## config.mk

```make
export PLATFORM = asap7
export DESIGN_NAME = window_extrema_tracker_flat
export DESIGN_NICKNAME = d
export VERILOG_FILES = /design/src/rtl/window_extrema_if.sv /design/src/rtl/window_extrema_tracker.sv /design/src/flat_wrapper.sv
export SDC_FILE = /design/constraint.sdc
export NUM_CORES = 1
export LEC_CHECK = 0
export ABC_CLOCK_PERIOD_IN_PS = 1350
export BUFFER_PORTS_ARGS = -buffer_cell BUFx4_ASAP7_75t_R
export CAP_MARGIN = 20
export CORE_ASPECT_RATIO = 1.75
export CORE_MARGIN = 2
export CORE_UTILIZATION = 40
export CORNER = WC
export DETAILED_ROUTE_END_ITERATION = 12
export PLACE_DENSITY_LB_ADDON = 0.1
export SYNTH_ARGS = -nofsm -noshare
export SYNTH_HDL_FRONTEND = slang
export SYNTH_SLANG_ARGS = --single-unit
export TNS_END_PERCENT = 50
```

## constraint.sdc

```tcl
# times in ps, capacitances in fF
create_clock -name clk -period 1350 [get_ports clk]
set_input_delay 67.5 -clock clk [delete_from_list [all_inputs] [get_ports clk]]
set_output_delay 67.5 -clock clk [all_outputs]
set_load 1 [all_outputs]
```

## src/rtl/window_extrema_if.sv

```systemverilog
// ---------------------------------------------------------------------------
// window_extrema_if
//   Sample-in / result-out bundle for window_extrema_tracker.
//
//   Parameters
//     WIDTH   sample width (unsigned)
//     WINDOW  samples per window; sets the width of out_max_cnt
//
//   Signals
//     in_valid / in_ready / in_data      sample stream into the tracker
//     rel_valid / rel                    per-sample {gt,eq,lt} vs previous sample
//     out_valid / out_ready              window result handshake
//     out_max / out_min / out_max_cnt    window result payload
//
//   Modports
//     master  sample source + result consumer side
//     slave   the tracker itself
// ---------------------------------------------------------------------------
interface window_extrema_if #(
    parameter int WIDTH  = 4,
    parameter int WINDOW = 8
);
    localparam int CNT_W = $clog2(WINDOW + 1);

    logic             in_valid;
    logic             in_ready;
    logic [WIDTH-1:0] in_data;
    logic             rel_valid;
    logic [2:0]       rel;
    logic             out_valid;
    logic             out_ready;
    logic [WIDTH-1:0] out_max;
    logic [WIDTH-1:0] out_min;
    logic [CNT_W-1:0] out_max_cnt;

    modport master (
        output in_valid,
        output in_data,
        output out_ready,
        input  in_ready,
        input  rel_valid,
        input  rel,
        input  out_valid,
        input  out_max,
        input  out_min,
        input  out_max_cnt
    );

    modport slave (
        input  in_valid,
        input  in_data,
        input  out_ready,
        output in_ready,
        output rel_valid,
        output rel,
        output out_valid,
        output out_max,
        output out_min,
        output out_max_cnt
    );
endinterface

```

## src/rtl/window_extrema_tracker.sv

```systemverilog
// ---------------------------------------------------------------------------
// window_extrema_tracker
//   Consumes a valid/ready stream of unsigned samples. Each accepted sample is
//   compared against the running max, running min and the previous sample of
//   the current window. After WINDOW accepted samples the window's max, min and
//   the number of samples equal to max are presented on a valid/ready output
//   and held until the consumer takes them. While a result is pending no new
//   samples are accepted.
//
//   Ports
//     clk    in  rising-edge clock
//     rst_n  in  asynchronous reset, active-low
//     clear  in  synchronous flush of the partial window and any pending result
//     bus    window_extrema_if.slave (sample stream, rel output, result output)
//
//   Timing
//     rel_valid/rel      one cycle after each accept
//     out_valid          one cycle after the WINDOW-th accept
//     in_ready           decoded from registered state only (no path from out_ready)
// ---------------------------------------------------------------------------
module window_extrema_tracker #(
    parameter int WIDTH  = 4,
    parameter int WINDOW = 8
) (
    input  logic              clk,
    input  logic              rst_n,
    input  logic              clear,
    window_extrema_if.slave   bus
);
    localparam int CNT_W = $clog2(WINDOW + 1);

    typedef enum logic {
        ACCUM = 1'b0,
        HOLD  = 1'b1
    } state_t;

    state_t           state_reg;
    state_t           state_next;

    // Low during reset and for the first edge after release so in_ready
    // does not claim readiness while the block is still held in reset.
    logic             run_reg;

    // Running window state
    logic [CNT_W-1:0] count_reg;
    logic [WIDTH-1:0] max_reg;
    logic [WIDTH-1:0] min_reg;
    logic [WIDTH-1:0] prev_reg;
    logic [CNT_W-1:0] max_cnt_reg;

    // Next values of the running state for the sample currently offered
    logic [WIDTH-1:0] max_next;
    logic [WIDTH-1:0] min_next;
    logic [CNT_W-1:0] max_cnt_next;
    logic [2:0]       rel_next;

    // Registered per-sample relation
    logic             rel_valid_reg;
    logic [2:0]       rel_reg;

    // Registered window result, stable for the whole HOLD state
    logic [WIDTH-1:0] res_max_reg;
    logic [WIDTH-1:0] res_min_reg;
    logic [CNT_W-1:0] res_cnt_reg;

    logic             in_ready_w;
    logic             out_valid_w;
    logic             accept;
    logic             transfer;
    logic             first_sample;
    logic             last_sample;

    // ------------------------------------------------------------------
    // Handshake decode. clear masks both handshakes so that a same-cycle
    // sample is dropped and a same-cycle result transfer is not taken.
    // ------------------------------------------------------------------
    assign in_ready_w   = run_reg && (state_reg == ACCUM);
    assign out_valid_w  = (state_reg == HOLD);
    assign accept       = bus.in_valid && in_ready_w && !clear;
    assign transfer     = bus.out_ready && out_valid_w && !clear;
    assign first_sample = (count_reg == '0);
    assign last_sample  = (count_reg == CNT_W'(WINDOW - 1));

    // ------------------------------------------------------------------
    // Compare datapath (unsigned)
    // ------------------------------------------------------------------
    always_comb begin
        max_next     = max_reg;
        min_next     = min_reg;
        max_cnt_next = max_cnt_reg;
        rel_next     = 3'b000;

        if (first_sample) begin
            // A fresh window has no history: seed everything from the sample.
            max_next     = bus.in_data;
            min_next     = bus.in_data;
            max_cnt_next = CNT_W'(1);
            rel_next     = 3'b000;
        end else begin
            if (bus.in_data > max_reg) begin
                max_next     = bus.in_data;
                max_cnt_next = CNT_W'(1);
            end else if (bus.in_data == max_reg) begin
                max_cnt_next = max_cnt_reg + CNT_W'(1);
            end

            if (bus.in_data < min_reg) begin
                min_next = bus.in_data;
            end

            rel_next = {bus.in_data >  prev_reg,
                        bus.in_data == prev_reg,
                        bus.in_data <  prev_reg};
        end
    end

    // ------------------------------------------------------------------
    // FSM: state register
    // ------------------------------------------------------------------
    always_ff @(posedge clk or negedge rst_n) begin
        if (!rst_n) begin
            state_reg <= ACCUM;
        end else begin
            state_reg <= state_next;
        end
    end

    // ------------------------------------------------------------------
    // FSM: next-state logic
    // ------------------------------------------------------------------
    always_comb begin
        state_next = state_reg;
        if (clear) begin
            state_next = ACCUM;
        end else begin
            case (state_reg)
                ACCUM: begin
                    if (accept && last_sample) begin
                        state_next = HOLD;
                    end
                end
                HOLD: begin
                    if (transfer) begin
                        state_next = ACCUM;
                    end
                end
                default: begin
                    state_next = ACCUM;
                end
            endcase
        end
    end

    // ------------------------------------------------------------------
    // Running window state and sample counter
    // ------------------------------------------------------------------
    always_ff @(posedge clk or negedge rst_n) begin
        if (!rst_n) begin
            run_reg     <= 1'b0;
            count_reg   <= '0;
            max_reg     <= '0;
            min_reg     <= '0;
            prev_reg    <= '0;
            max_cnt_reg <= '0;
        end else begin
            run_reg <= 1'b1;
            if (clear) begin
                count_reg <= '0;
            end else if (accept) begin
                // Counter wraps on the closing sample, so the next window
                // starts from zero once the result has been taken.
                count_reg   <= last_sample ? '0 : count_reg + CNT_W'(1);
                max_reg     <= max_next;
                min_reg     <= min_next;
                prev_reg    <= bus.in_data;
                max_cnt_reg <= max_cnt_next;
            end
        end
    end

    // ------------------------------------------------------------------
    // Per-sample relation output
    // ------------------------------------------------------------------
    always_ff @(posedge clk or negedge rst_n) begin
        if (!rst_n) begin
            rel_valid_reg <= 1'b0;
            rel_reg       <= 3'b000;
        end else begin
            rel_valid_reg <= accept;
            if (accept) begin
                rel_reg <= rel_next;
            end
        end
    end

    // ------------------------------------------------------------------
    // Window result capture: loaded from the updated running values on the
    // closing accept, untouched otherwise so HOLD sees stable outputs.
    // ------------------------------------------------------------------
    always_ff @(posedge clk or negedge rst_n) begin
        if (!rst_n) begin
            res_max_reg <= '0;
            res_min_reg <= '0;
            res_cnt_reg <= '0;
        end else if (accept && last_sample) begin
            res_max_reg <= max_next;
            res_min_reg <= min_next;
            res_cnt_reg <= max_cnt_next;
        end
    end

    // ------------------------------------------------------------------
    // Output drive
    // ------------------------------------------------------------------
    assign bus.in_ready    = in_ready_w;
    assign bus.out_valid   = out_valid_w;
    assign bus.rel_valid   = rel_valid_reg;
    assign bus.rel         = rel_reg;
    assign bus.out_max     = res_max_reg;
    assign bus.out_min     = res_min_reg;
    assign bus.out_max_cnt = res_cnt_reg;

endmodule

```

## src/flat_wrapper.sv

```systemverilog
// flat-port wrapper written by rule: the top's interface ports become plain ports
module window_extrema_tracker_flat 
#(
    parameter int WIDTH  = 4,
    parameter int WINDOW = 8
)
  (clk, rst_n, clear, bus_in_valid, bus_in_data, bus_out_ready, bus_in_ready, bus_rel_valid, bus_rel, bus_out_valid, bus_out_max, bus_out_min, bus_out_max_cnt);
  window_extrema_if #(.WIDTH(WIDTH), .WINDOW(WINDOW)) bus_i ();
  input  logic clk;
  input  logic rst_n;
  input  logic clear;
  input wire logic [$bits(bus_i.in_valid)-1:0] bus_in_valid;
  input wire logic [$bits(bus_i.in_data)-1:0] bus_in_data;
  input wire logic [$bits(bus_i.out_ready)-1:0] bus_out_ready;
  output wire logic [$bits(bus_i.in_ready)-1:0] bus_in_ready;
  output wire logic [$bits(bus_i.rel_valid)-1:0] bus_rel_valid;
  output wire logic [$bits(bus_i.rel)-1:0] bus_rel;
  output wire logic [$bits(bus_i.out_valid)-1:0] bus_out_valid;
  output wire logic [$bits(bus_i.out_max)-1:0] bus_out_max;
  output wire logic [$bits(bus_i.out_min)-1:0] bus_out_min;
  output wire logic [$bits(bus_i.out_max_cnt)-1:0] bus_out_max_cnt;
  assign bus_i.in_valid = bus_in_valid;
  assign bus_i.in_data = bus_in_data;
  assign bus_i.out_ready = bus_out_ready;
  assign bus_in_ready = bus_i.in_ready;
  assign bus_rel_valid = bus_i.rel_valid;
  assign bus_rel = bus_i.rel;
  assign bus_out_valid = bus_i.out_valid;
  assign bus_out_max = bus_i.out_max;
  assign bus_out_min = bus_i.out_min;
  assign bus_out_max_cnt = bus_i.out_max_cnt;
  window_extrema_tracker #(.WIDTH(WIDTH), .WINDOW(WINDOW)) u_core (.clk(clk), .rst_n(rst_n), .clear(clear), .bus(bus_i));
endmodule
```

# Word-level counts from Yosys, hierarchy flattened
# Index checks and enable logic that the tools add are counted.
word_totals:
  regBits: 38
  inputBits: 9
  output_inout_bits: 18
  wordCells: 48
classes:
  n_addsub: 2
  order_cmp: 4
  eq_ne: 3
  muxes: 15
  n_bitwise: 2
  reduce_logical: 10
ops:
  columns: ["operator", "n"]
  rows:
  - ["$mux W4", 10]
  - ["$add A4 B1 Y4 const B", 2]
  - ["$eq A4 B4 Y1", 2]
  - ["$gt A4 B4 Y1", 2]
  - ["$lt A4 B4 Y1", 2]
  - ["$logic_and A1 B1 Y1", 6]
  - ["$eq A4 B3 Y1 const B", 1]
  - ["$logic_not A4 Y1", 1]
  - ["$mux W1", 3]
  - ["$mux W3", 1]
  - ["$not A1 Y1", 2]
  - ["$pmux W1 S2", 1]
  - ["$reduce_and A2 Y1", 1]
  - ["$reduce_bool A2 Y1", 1]
  - ["$logic_not A1 Y1", 1]

# Logic depth before layout (Yosys ltp)
# Gate-level depths: netlist of the first run.
logic_depth:
  word_depth: 8
  mapped_depth: 8
  mapped_depth_nobuf: 6

# Worst setup path after synthesis of the first run
# OpenSTA, ideal clock, no wires.
synth_timing:
  path_type: "flip-flop to flip-flop"
  start: "register u_core.count_reg[2]"
  end: "register u_core.res_max_reg[2], in the netlist u_core.bus.out_max[2]"
  arrival_time_ps: 446.8
  slack_ps: 892.6
  path_stages_with_launch: 9
  n_path_buf: 3
  synth_period_minus_slack_ps: 457.4
  cell_sequence: "DFFASRHQNx1 AND4x1 BUFx2 OR5x1 OA21x2 BUFx6f OR3x1 OA211x2 BUFx6f"
synth_via:
  elab_chain_len: 2
  word_cells_on_any_way: 4
  classes_between: "1 x eq/ne; 1 x mux; 2 x reduce/logical"
synth_lines:
  columns: ["element", "line_no", "source"]
  rows:
  - ["from (decl)", "window_extrema_tracker.sv:45", "logic [CNT_W-1:0] count_reg;"]
  - ["from (signal assigned)", "window_extrema_tracker.sv:172", "count_reg <= last_sample ? '0 : count_reg + CNT_W'(1);"]
  - ["$logic_not A4 Y1 / $eq A4 B3 Y1 (equally long branches)", "window_extrema_tracker.sv:81, window_extrema_tracker.sv:82", null]
  - ["$mux W4 / $logic_and A1 B1 Y1 (equally long branches)", "window_extrema_tracker.sv:93, window_extrema_tracker.sv:205", null]
  - ["to (signal assigned)", "window_extrema_tracker.sv:206", "res_max_reg <= max_next;"]
  - ["to (decl)", "window_extrema_tracker.sv:62", "logic [WIDTH-1:0] res_max_reg;"]
# Several ways; a longest one is shown, not always the timed one.
# A chain may end at the register's enable or synchronous reset.

# Worst setup path after layout of the first run
layout_timing:
  start: "register u_core.state_reg, in the netlist u_core.bus.out_valid"
  end: "register u_core.res_cnt_reg[2], in the netlist u_core.bus.out_max_cnt[2]"
layout_via:
  elab_chain_len: 5
layout_lines:
  columns: ["element", "line_no", "source"]
  rows:
  - ["from (decl)", "window_extrema_tracker.sv:37", "state_t state_reg;"]
  - ["from (signal assigned)", "window_extrema_tracker.sv:124", "state_reg <= state_next;"]
  - ["$not A1 Y1", "window_extrema_tracker.sv:77", "assign in_ready_w = run_reg && (state_reg == ACCUM);"]
  - ["$logic_and A1 B1 Y1", "window_extrema_tracker.sv:77", null]
  - ["$logic_and A1 B1 Y1 (2 in series)", "window_extrema_tracker.sv:79", "assign accept = bus.in_valid && in_ready_w && !clear;"]
  - ["$logic_and A1 B1 Y1", "window_extrema_tracker.sv:205", "end else if (accept && last_sample) begin"]
  - ["to (signal assigned)", "window_extrema_tracker.sv:208", "res_cnt_reg <= max_cnt_next;"]
  - ["to (decl)", "window_extrema_tracker.sv:64", "logic [CNT_W-1:0] res_cnt_reg;"]
# No other way between the ends.

==> summary.md, run 1 <==
| Metric | Value |
|---|---|
| Nets@finish | `297` |
| Setup Fix Bufs, Post-CTS | `0` |
| Clk slew on worst S/H paths | `36 ps` |
| XOR/XNOR share of the synthesized area | `7.29%` |
| YS warnings | `1` |
| Fin crit share | `44.3%` |
| Delay of the slowest cell on the worst path | `135 ps` |
| Fillers | `463` |
| Finish-stage setup viols | `0` |
| Post-Synthesis Cells | `235` |
| Synth area leaders | `DFFASRHQNx1, AO21x1, INVx1` |
| Total grt overflow | `0` |
| Reg2Reg Setup Slack | `752 ps` |
| Vias per cell | `5.83` |
| MaxCap Viol Count | `0` |
| DR vias | `2199` |
| Clock Latency Late Sink | `81 ps` |
| Status | `complete, no violations` |
| Internal | `36.6 µW` |
| Library cells used by synthesis | `37` |
| Switching pwr | `19.7 µW` |
| Cell count after placement | `369` |
| Startpoint Class | `flop` |
| Max VDD drop | `0.000437 V` |
| Final wirelength | `657 µm` |
| Commonest cells post-synth | `DFFASRHQNx1, INVx1, AO21x1` |
| Net Sw Frac | `34.7%` |
| CTS H-tree lvls | `2` |
| Die width | `10.9 µm` |
| CP arrival | `653 ps` |
| Setup ws final | `752 ps` |
| Post-Syn Area | `33.2 µm²` |
| TritonRoute pass-1 iters | `2` |
| CTS Buf Count | `5` |
| Cell Rows | `44` |
| Worst rel slew slack | `42.5%` |
| Reg power frac | `42.4%` |
| Vias in the first global route | `2102` |
| Final ANT Viol Nets | `0` |
| Die Footprint | `175 µm²` |
| Reg2reg path depth | `6` |
| First-pass GRT wire length | `1050 µm` |
| Clock tree from TritonCTS | `done` |
| Starting Density | `41.1%` |
| Setup Skew | `4.83 ps` |
| # hold bufs at CTS | `0` |
| Register bit total from synthesis | `38` |
| Tmin final | `598 ps` |
| Port Buffers | `26` |
| FF-to-FF Start | `u_core.bus.out_valid` |
| GP Congestion | `0.529` |
| Synth Flop Type | `DFFASRHQNx1` |
| CP Data Required Time | `1405 ps` |
| Seq/Total Area, Yosys | `43.4%` |
| Setup TNS Final | `0 ps` |
| Cell Pwr Density | `1450 mW/mm²` |
| Dpl hpwl | `489 µm` |
| Number of remaining DRC errors | `0` |
| Share of cells above drive strength 1 | `27.7%` |
| Crit end category | `flop` |
| Syn Area/Cell | `0.141 µm²` |
| Wire per inst | `1.74 µm` |
| Max frequency | `1670 MHz` |
| Clock network fraction of total power | `29.0%` |
| Simple-gate area share of the yosys netlist | `18.7%` |
| Area fraction in compound gates after synthesis | `19.4%` |
| Largest net degree at the start of global routing | `39` |
| Fin. Hold Viols | `0` |
| Die Y | `16.1 µm` |
| Logic pwr share | `28.6%` |
| Core Area | `80.8 µm²` |
| CTS max path bufs | `2` |
| Post-synthesis adder-cell area fraction | `0.395%` |
| PostCTS Resize Cnt | `0` |
| # diodes | `0` |
| Non-Filler Instances | `377` |
| Asr flop ratio synth | `100%` |
| Gr usage total | `4.65%` |
| Critical path's top delay family | `simple AND/OR/NAND/NOR gates` |
| Lkg Pwr | `0.399 µW` |
| Ports | `27` |
| RSZ-0062 raised after global routing | `false` |
| Cell taking the most area after synthesis | `DFFASRHQNx1` |
| Crit Path Max Fanout | `28` |
| Worst Path Buf+Inv | `2` |
| Worst R2R End | `u_core.bus.out_max_cnt[2]` |
| Syn-to-layout area delta | `17.9%` |
| Worst path cell trace | `INVx3 > OR4x1 > INVx2 > AND3x1 > AND4x1 > AO21x1` |
| Final Max Tran Viols | `0` |
| Crit Path Category | `flop to flop` |
| Largest family of logic cells by synthesized area | `compound AO/OA/AOI/OAI gates` |
| Slowest cell on the critical path | `AND3x1` |
| Hold/Removal Path Class | `primary input to asynchronous set/reset pin` |
| Clk root buf | `BUFx4` |
| Clock sink total | `38` |
| Dpl ws | `757 ps` |
| Worst slew pin tran | `184 ps` |
| Synth top area share | `43.4%` |
| 1st-iter DRT viols | `48` |
==> per-layer routing <==
| metal | share of wire [%] | track usage, % | vias to the layer above | wire length (µm) |
|---|---|---|---|---|
| M2 | 33 | 8.00 | 1260 | 217 |
| M7 | 0 | 0 | - | 0 |
| M1 | - | - | 858 | - |
| M3 | 59 | 11.1 | 60 | 390 |
| M4 | 4.3 | 1.51 | 21 | 28 |
| M6 | 0 | 0 | 0 | 0 |
| M5 | 3.0 | 1.58 | 0 | 20 |
==> power by group through the flow <==
stage / registers [µW] / clock network [µW] / logic, µW
global route: 24.3 / 17.8 / 17.1
finish: 24.0 / 16.4 / 16.2
floorplan: 24.1 / 0 / 14.0
global placement: 24.6 / 0 / 16.1
CTS: 24.1 / 16.8 / 16.3
detailed placement: 24.6 / 0 / 16.2
==> cell families after synthesis <==
kind of cell    after synthesis
compound gates               56
xor+xnor                     15
fa+ha+maj                     1
buf+inv                      58
flops                        38
other cells                   1
simple gates                 66
==> cell type report <==
class | instances | area, µm² | share of cell area, %
Clock buffer | 6 | 0.685 | 1.75
Clock inverter | 2 | 0.146 | 0.372
Inverter | 40 | 1.79 | 4.58
Multi-Input combinational cell | 138 | 15.2 | 38.8
Sequential cell | 38 | 14.4 | 36.8
Tap cell | 88 | 2.57 | 6.55
Tie cell | 39 | 1.71 | 4.36
Timing Repair Buffer | 26 | 2.65 | 6.78
==> worst max path at each step <==
stage / from / to / depth (start not counted)
2_1_floorplan: u_core.count_reg[2] / u_core.bus.out_max[2] / 8
3_3_place_gp: u_core.bus.out_valid / u_core.bus.out_max_cnt[2] / 6
3_5_place_dp: u_core.bus.out_valid / u_core.bus.out_max_cnt[2] / 6
4_1_cts: u_core.bus.out_valid / u_core.bus.out_max_cnt[2] / 6
5_1_grt: u_core.bus.out_valid / u_core.bus.out_max_cnt[2] / 6
6_report: u_core.bus.out_valid / u_core.bus.out_max_cnt[2] / 6
==> cell usage in the layout (no fill, tap or decap), types with 7 or more instances in the layout <==
master and n:
AND2x2 12, AND3x1 7, AND4x1 11, AO21x1 19
BUFx4 31, DFFASRHQNx1 38, INVx1 38, NOR2x1 7
OA211x2 7, OAI21x1 7, OR3x1 13, TIEHIx1 39
XNOR2x2 9
==> stage by stage <==
step | total power, µW | hold WS [ps] | area, µm² | util (%)
after floorplan | 38.0 | 39.3 | 34.9 | -
after global placement | 40.8 | 82.1 | 38.3 | 47.4
after detailed placement | 40.8 | 82.8 | 38.3 | 47.4
after CTS | 57.2 | 6.84 | 39.2 | 48.4
after global routing | 59.2 | 4.98 | 39.2 | 48.4
final | 56.7 | 6.53 | 39.2 | 48.4
No activity file was read; power rests on OpenSTA's default activity.
==> run 2, diff against run 1 <==
--- a/config.mk
+++ b/config.mk
@@ -5,7 +5,7 @@
 export SDC_FILE = /design/constraint.sdc
 export NUM_CORES = 1
 export LEC_CHECK = 0
-export ABC_CLOCK_PERIOD_IN_PS = 1350
+export ABC_CLOCK_PERIOD_IN_PS = 550
 export BUFFER_PORTS_ARGS = -buffer_cell BUFx4_ASAP7_75t_R
 export CAP_MARGIN = 20
 export CORE_ASPECT_RATIO = 1.75
==> constraint.sdc (replaced) <==
# times in ps, capacitances in fF
create_clock -name clk -period 550 [get_ports clk]
set_input_delay 27.5 -clock clk [delete_from_list [all_inputs] [get_ports clk]]
set_output_delay 27.5 -clock clk [all_outputs]
set_load 1 [all_outputs]
==> summary.md, run 2 (synthesis results as in run 1) <==
| Metric | Value |
|---|---|
| Clock tree from TritonCTS | `done` |
| Vias in the first global route | `2201 (+4.7%)` |
| Final ANT Viol Nets | `0 (unchanged)` |
| Clk slew on worst S/H paths | `34 ps (-2 ps)` |
| Cell Pwr Density | `3390 mW/mm² (+130%)` |
| Syn-to-layout area delta | `19.1%` |
| GP Congestion | `0.535 (+1.2%)` |
| Ports | `27 (unchanged)` |
| Worst slew pin tran | `174 ps (-9.88 ps)` |
| Crit Path Max Fanout | `12 (-57%)` |
| Total grt overflow | `0 (unchanged)` |
| Die width | `10.9 µm (unchanged)` |
| Share of cells above drive strength 1 | `29.2% (+1.5 points)` |
| Finish-stage setup viols | `0 (unchanged)` |
| Starting Density | `41.1% (unchanged)` |
| MaxCap Viol Count | `0 (unchanged)` |
| CTS max path bufs | `2 (unchanged)` |
| Fillers | `465 (+0.43%)` |
| Clock sink total | `38 (unchanged)` |
| Worst path cell trace | `INVx3 > OR4x1 > INVx2 > AND3x1 > BUFx2 > OA21x2 > BUFx2` |
| Most frequent cells in the layout | `TIEHIx1, INVx1, DFFASRHQNx1, BUFx4, AO21x1` |
| Wire per inst | `1.73 µm (-0.52%)` |
| Delay of the slowest cell on the worst path | `111 ps (-24 ps)` |
| RSZ-0062 raised after global routing | `false` |
| TritonRoute pass-1 iters | `2 (unchanged)` |
| Routed M2 length | `228 µm (+5.1%)` |
| Core Area | `80.8 µm² (unchanged)` |
| Commonest non-fill, non-tap cell in the layout | `TIEHIx1` |
| Largest net degree at the start of global routing | `39 (unchanged)` |
| Clock Latency Late Sink | `80 ps (about the same)` |
| Die Y | `16.1 µm (unchanged)` |
| Port Buffers | `26 (unchanged)` |
| Max VDD drop | `0.000902 V (+110%)` |
| Final wirelength | `664 µm (+1.1%)` |
| CP most frequent cell | `BUFx2` |
| Crit Path Category | `flop to flop` |
| Tmin final | `496 ps (-102 ps)` |
| Final hold slack | `-1.49 ps (-8.02 ps)` |
| Layout Utilization | `49.0% (+0.50 points)` |
| Clk root buf | `BUFx4` |
| Cell count after placement | `371 (+0.54%)` |
| Gr usage total | `4.81% (+0.16 points)` |
| # hold bufs at CTS | `5 (+5)` |
| Fin crit share | `90.2% (+46 points)` |
| CP arrival | `552 ps (-101 ps)` |
| Status | `finished, violations left` |
| Failing checks | `negative hold slack` |
| Startpoint Class | `flop` |
| # diodes | `0 (unchanged)` |
| Final Max Tran Viols | `0 (unchanged)` |
| Vias per cell | `5.83 (about the same)` |
| Crit end category | `flop` |
| First-pass GRT wire length | `1090 µm (+4.3%)` |
| Setup Skew | `4.70 ps (-0.137 ps)` |
| DR vias | `2234 (+1.6%)` |
| Cell Rows | `44 (unchanged)` |
| Die Footprint | `175 µm² (unchanged)` |
| Setup TNS Final | `0 ps (unchanged)` |
| Dpl hpwl | `481 µm (-1.6%)` |
| Hold/Removal Path Class | `primary input to asynchronous set/reset pin` |
| CTS H-tree lvls | `2 (unchanged)` |
| Nets@finish | `304 (+2.4%)` |
| 1st-iter DRT viols | `66 (+38%)` |
| Fin. Hold Viols | `5 (+5)` |
| M4 wire len | `27 µm (-3.6%)` |
| Number of remaining DRC errors | `0 (unchanged)` |
| Non-Filler Instances | `383 (+1.6%)` |
| M3 wire len | `383 µm (-1.8%)` |
| Max frequency | `2020 MHz (+21%)` |
| Setup Fix Bufs, Post-CTS | `0 (unchanged)` |
| Worst rel slew slack | `45.5% (+3.1 points)` |
| CTS Buf Count | `5 (unchanged)` |
| CP Data Required Time | `605 ps (-799 ps)` |
| Lkg Pwr | `0.407 µW (+2.1%)` |
| Slowest cell on the critical path | `DFFASRHQNx1` |
==> run 2: layout make-up <==
type / count / area (µm²) / share of cell area, %
multi-input combinational: 138 / 15.2 / 38.4
timing repair buffer: 33 / 3.24 / 8.18
tap: 88 / 2.57 / 6.48
sequential: 38 / 14.4 / 36.4
clock buffer: 7 / 0.656 / 1.66
inverter: 40 / 1.79 / 4.53
tie: 39 / 1.71 / 4.31
==> run 2: metal layers <==
layer	global-route usage [%]	share of wire, %	vias to the layer above
M7	0	0	-
M6	0	0	0
M5	1.81	3.8	0
M4	1.44	4.1	24
M3	11.5	58	70
M2	8.20	34	1270
M1	-	-	870
==> run 2: power breakdown <==
group          leakage, µW  switching [µW]  total (µW)  internal (µW)
Clock               0.0101            19.9        35.5           15.6
Sequential          0.0824            6.86        58.8           51.9
Combinational        0.315            19.8        39.9           19.8
Total                0.407            46.5         134           87.2
==> run 2: path summary, 6_finish.rpt <==
| check | start | end | slack (ps) | depth (start not counted) |
|---|---|---|---|---|
| worst max register to register | u_core.bus.out_valid | u_core.bus.out_valid | 54 | 7 |
| worst min register to register | u_core.bus.rel[0] | u_core.bus.rel[0] | 81 | 1 |
| min in group clk | bus_in_data[0] | u_core.prev_reg[0] | 6 | 2 |
| worst min-delay path | rst_n | u_core.bus.out_min[1] | -1 | 3 |
| max in group asynchronous | rst_n | u_core.bus.out_max[0] | 517 | 3 |
| worst max-delay path | u_core.bus.out_valid | u_core.bus.out_valid | 54 | 7 |
==> run 2: stage by stage <==
stage / total power [µW] / worst slack [ps] / area (µm²)
CTS: 135 / 53.4 / 39.6
detailed placement: 99.3 / 62.3 / 38.5
finish: 134 / 53.8 / 39.6
global placement: 99.3 / 72.1 / 38.5
floorplan: 92.9 / 92.6 / 34.9
global route: 140 / 35.5 / 39.6
==> run 2: critical path: cells and delay by family (launching register included) <==
kind / cells / cell delay, ps
AOI/OAI and AO/OA: 1 / 36
DFF: 1 / 111
buffers and inverters: 4 / 133
and+or+nand+nor: 2 / 190
==> run 3, diff against run 2 <==
--- a/config.mk
+++ b/config.mk
@@ -6,7 +6,7 @@
 export NUM_CORES = 1
 export LEC_CHECK = 0
 export ABC_CLOCK_PERIOD_IN_PS = 550
-export BUFFER_PORTS_ARGS = -buffer_cell BUFx4_ASAP7_75t_R
+export BUFFER_PORTS_ARGS = -buffer_cell BUFx2_ASAP7_75t_R
 export CAP_MARGIN = 20
 export CORE_ASPECT_RATIO = 1.75
 export CORE_MARGIN = 2
==> summary.md, run 3 (synthesis results as in run 1) <==
| Metric | Value |
|---|---|
| Die width | `10.9 µm (unchanged)` |
| Dpl hpwl | `492 µm (+2.2%)` |
| Worst R2R End | `u_core.bus.out_valid` |
| Delay of the slowest cell on the worst path | `112 ps (about the same)` |
| CTS Buf Count | `5 (unchanged)` |
| Clock tree from TritonCTS | `done` |
| DR vias | `2258 (+1.1%)` |
| Ports | `27 (unchanged)` |
| Worst slew pin tran | `176 ps (+1.69 ps)` |
| Largest net degree at the start of global routing | `28 (-28%)` |
| Worst path cell trace | `INVx3 > OR4x1 > INVx2 > AND3x1 > BUFx2 > OA21x2 > BUFx2` |
| CTS H-tree lvls | `2 (unchanged)` |
| Syn-to-layout area delta | `18.0%` |
| Max VDD drop | `0.00102 V (+13%)` |
| Number of remaining DRC errors | `0 (unchanged)` |
| Port Buffers | `26 (unchanged)` |
| Worst rel slew slack | `45.0% (-0.53 points)` |
| Gr usage total | `4.80% (about the same)` |
| Reg2reg path depth | `7 (unchanged)` |
| Die Footprint | `175 µm² (unchanged)` |
| Max frequency | `2030 MHz (+0.75%)` |
| Lkg Pwr | `0.379 µW (-6.9%)` |
| Cell count after placement | `372 (+0.27%)` |
| Startpoint Class | `flop` |
| CP Data Required Time | `606 ps (about the same)` |
| Sequential Area | `14.4 µm² (unchanged)` |
| 1st-iter DRT viols | `47 (-29%)` |
| # hold bufs at CTS | `6 (+1)` |
| Clock Latency Late Sink | `81 ps (about the same)` |
| CTS max path bufs | `2 (unchanged)` |
| Most frequent cells in the layout | `TIEHIx1, INVx1, DFFASRHQNx1, BUFx2, AO21x1` |
| Finish-stage setup viols | `0 (unchanged)` |
| Vias in the first global route | `2170 (-1.4%)` |
| # diodes | `0 (unchanged)` |
| Setup TNS Final | `0 ps (unchanged)` |
| Reg2Reg Setup Slack | `58 ps (+4 ps)` |
| Crit Path Category | `flop to flop` |
| FF-to-FF Start | `u_core.bus.out_valid` |
| Clock sink total | `38 (unchanged)` |
| Share of cells above drive strength 1 | `29.9% (+0.71 points)` |
| Wire per inst | `1.73 µm (-0.33%)` |
| Setup Fix Bufs, Post-CTS | `0 (unchanged)` |
| RSZ-0062 raised after global routing | `false` |
| First-pass GRT wire length | `1080 µm (-0.73%)` |
| Worst Path Buf+Inv | `4 (unchanged)` |
| PostCTS Resize Cnt | `0` |
| Total grt overflow | `0 (unchanged)` |
| Core Area | `80.8 µm² (unchanged)` |
| Non-Filler Instances | `386 (+0.78%)` |
| Final wirelength | `667 µm (+0.45%)` |
| CP most frequent cell | `BUFx2` |
| Commonest non-fill, non-tap cell in the layout | `TIEHIx1` |
| Final ANT Viol Nets | `0 (unchanged)` |
| Clk root buf | `BUFx4` |
| Cell Pwr Density | `3640 mW/mm² (+7.5%)` |
| Cell depth of the worst hold path | `2` |
| CP arrival | `549 ps (-3 ps)` |
| Min-Delay Startpoint | `bus_in_data[1]` |
| Clk slew on worst S/H paths | `32 ps (-2 ps)` |
| Final hold slack | `5.09 ps (+6.58 ps)` |
| Starting Density | `41.1% (unchanged)` |
| Die Y | `16.1 µm (unchanged)` |
| Setup Skew | `5.58 ps (+0.883 ps)` |
| Hold worst-path end | `u_core.prev_reg[1]` |
| GP Congestion | `0.544 (+1.6%)` |
| Fin crit share | `89.5% (-0.67 points)` |
| Hold/Removal Path Class | `primary input to flop` |
| TritonRoute pass-1 iters | `2 (unchanged)` |
| Slowest cell on the critical path | `DFFASRHQNx1` |
| Multi-input logic area | `15.2 µm² (unchanged)` |
| Nets@finish | `306 (+0.66%)` |
| Crit Path Max Fanout | `12 (unchanged)` |
| Fin. Hold Viols | `0 (-5)` |
| Vias per cell | `5.85 (+0.29%)` |
| Critical path's top delay family | `simple AND/OR/NAND/NOR gates` |
| Crit end category | `flop` |
| Status | `complete, no violations` |
| Tmin final | `492 ps (-3.69 ps)` |
| MaxCap Viol Count | `0 (unchanged)` |
| Cell Rows | `44 (unchanged)` |
| Final Max Tran Viols | `0 (unchanged)` |
| Fillers | `463 (-0.43%)` |
==> run 3: per-stage QoR <==
| step | utilization (%) | setup WS (ps) | cell area (µm²) | total power, µW |
|---|---|---|---|---|
| after floorplan | - | 92.6 | 34.9 | 92.9 |
| after global placement | 46.8 | 71.3 | 37.8 | 98.4 |
| after detailed placement | 46.8 | 62.8 | 37.8 | 98.6 |
| after CTS | 48.5 | 54.3 | 39.2 | 144 |
| after global routing | 48.5 | 35.6 | 39.2 | 149 |
| final | 48.5 | 57.5 | 39.2 | 143 |
==> run 3: worst register-to-register path, stage by stage (launching register included) <==
cell and delay [ps]:
DFFASRHQNx1 112, INVx3 22, OR4x1 97, INVx2 24, AND3x1 92, BUFx2 62, OA21x2 35, BUFx2 25
==> run 3: worst max-delay path by stage <==
stage / start / to / slack, ps / cells after the start
after CTS: u_core.bus.out_valid / u_core.bus.out_valid / 54 / 7
after floorplan: u_core.count_reg[2] / u_core.bus.out_max[2] / 93 / 8
after global placement: u_core.bus.out_valid / u_core.max_cnt_reg[3] / 71 / 6
after detailed placement: u_core.bus.out_valid / u_core.max_cnt_reg[3] / 63 / 6
after global routing: u_core.bus.out_valid / u_core.bus.out_valid / 36 / 7
final: u_core.bus.out_valid / u_core.bus.out_valid / 58 / 7
==> run 3: layout make-up <==
| class | count | share of cell area, % |
|---|---|---|
| well taps | 88 | 6.55 |
| repair buffers | 35 | 6.51 |
| tie cells | 39 | 4.35 |
| flip-flops and latches | 38 | 36.8 |
| inverters | 40 | 4.58 |
| clock buffers | 8 | 2.46 |
| multi-input cells | 138 | 38.8 |
==> run 3: power breakdown <==
part	internal, µW	switching [µW]
combinational	18.9	19.7
sequential	51.9	7.03
clock	24.9	20.1
total	95.7	46.8
==> run 3: metal layers <==
metal  global-route usage (%)  wire length [µm]
M7                          0                 0
M6                          0                 0
M5                       1.90                27
M4                       1.35                29
M3                       11.4               382
M2                       8.36               228
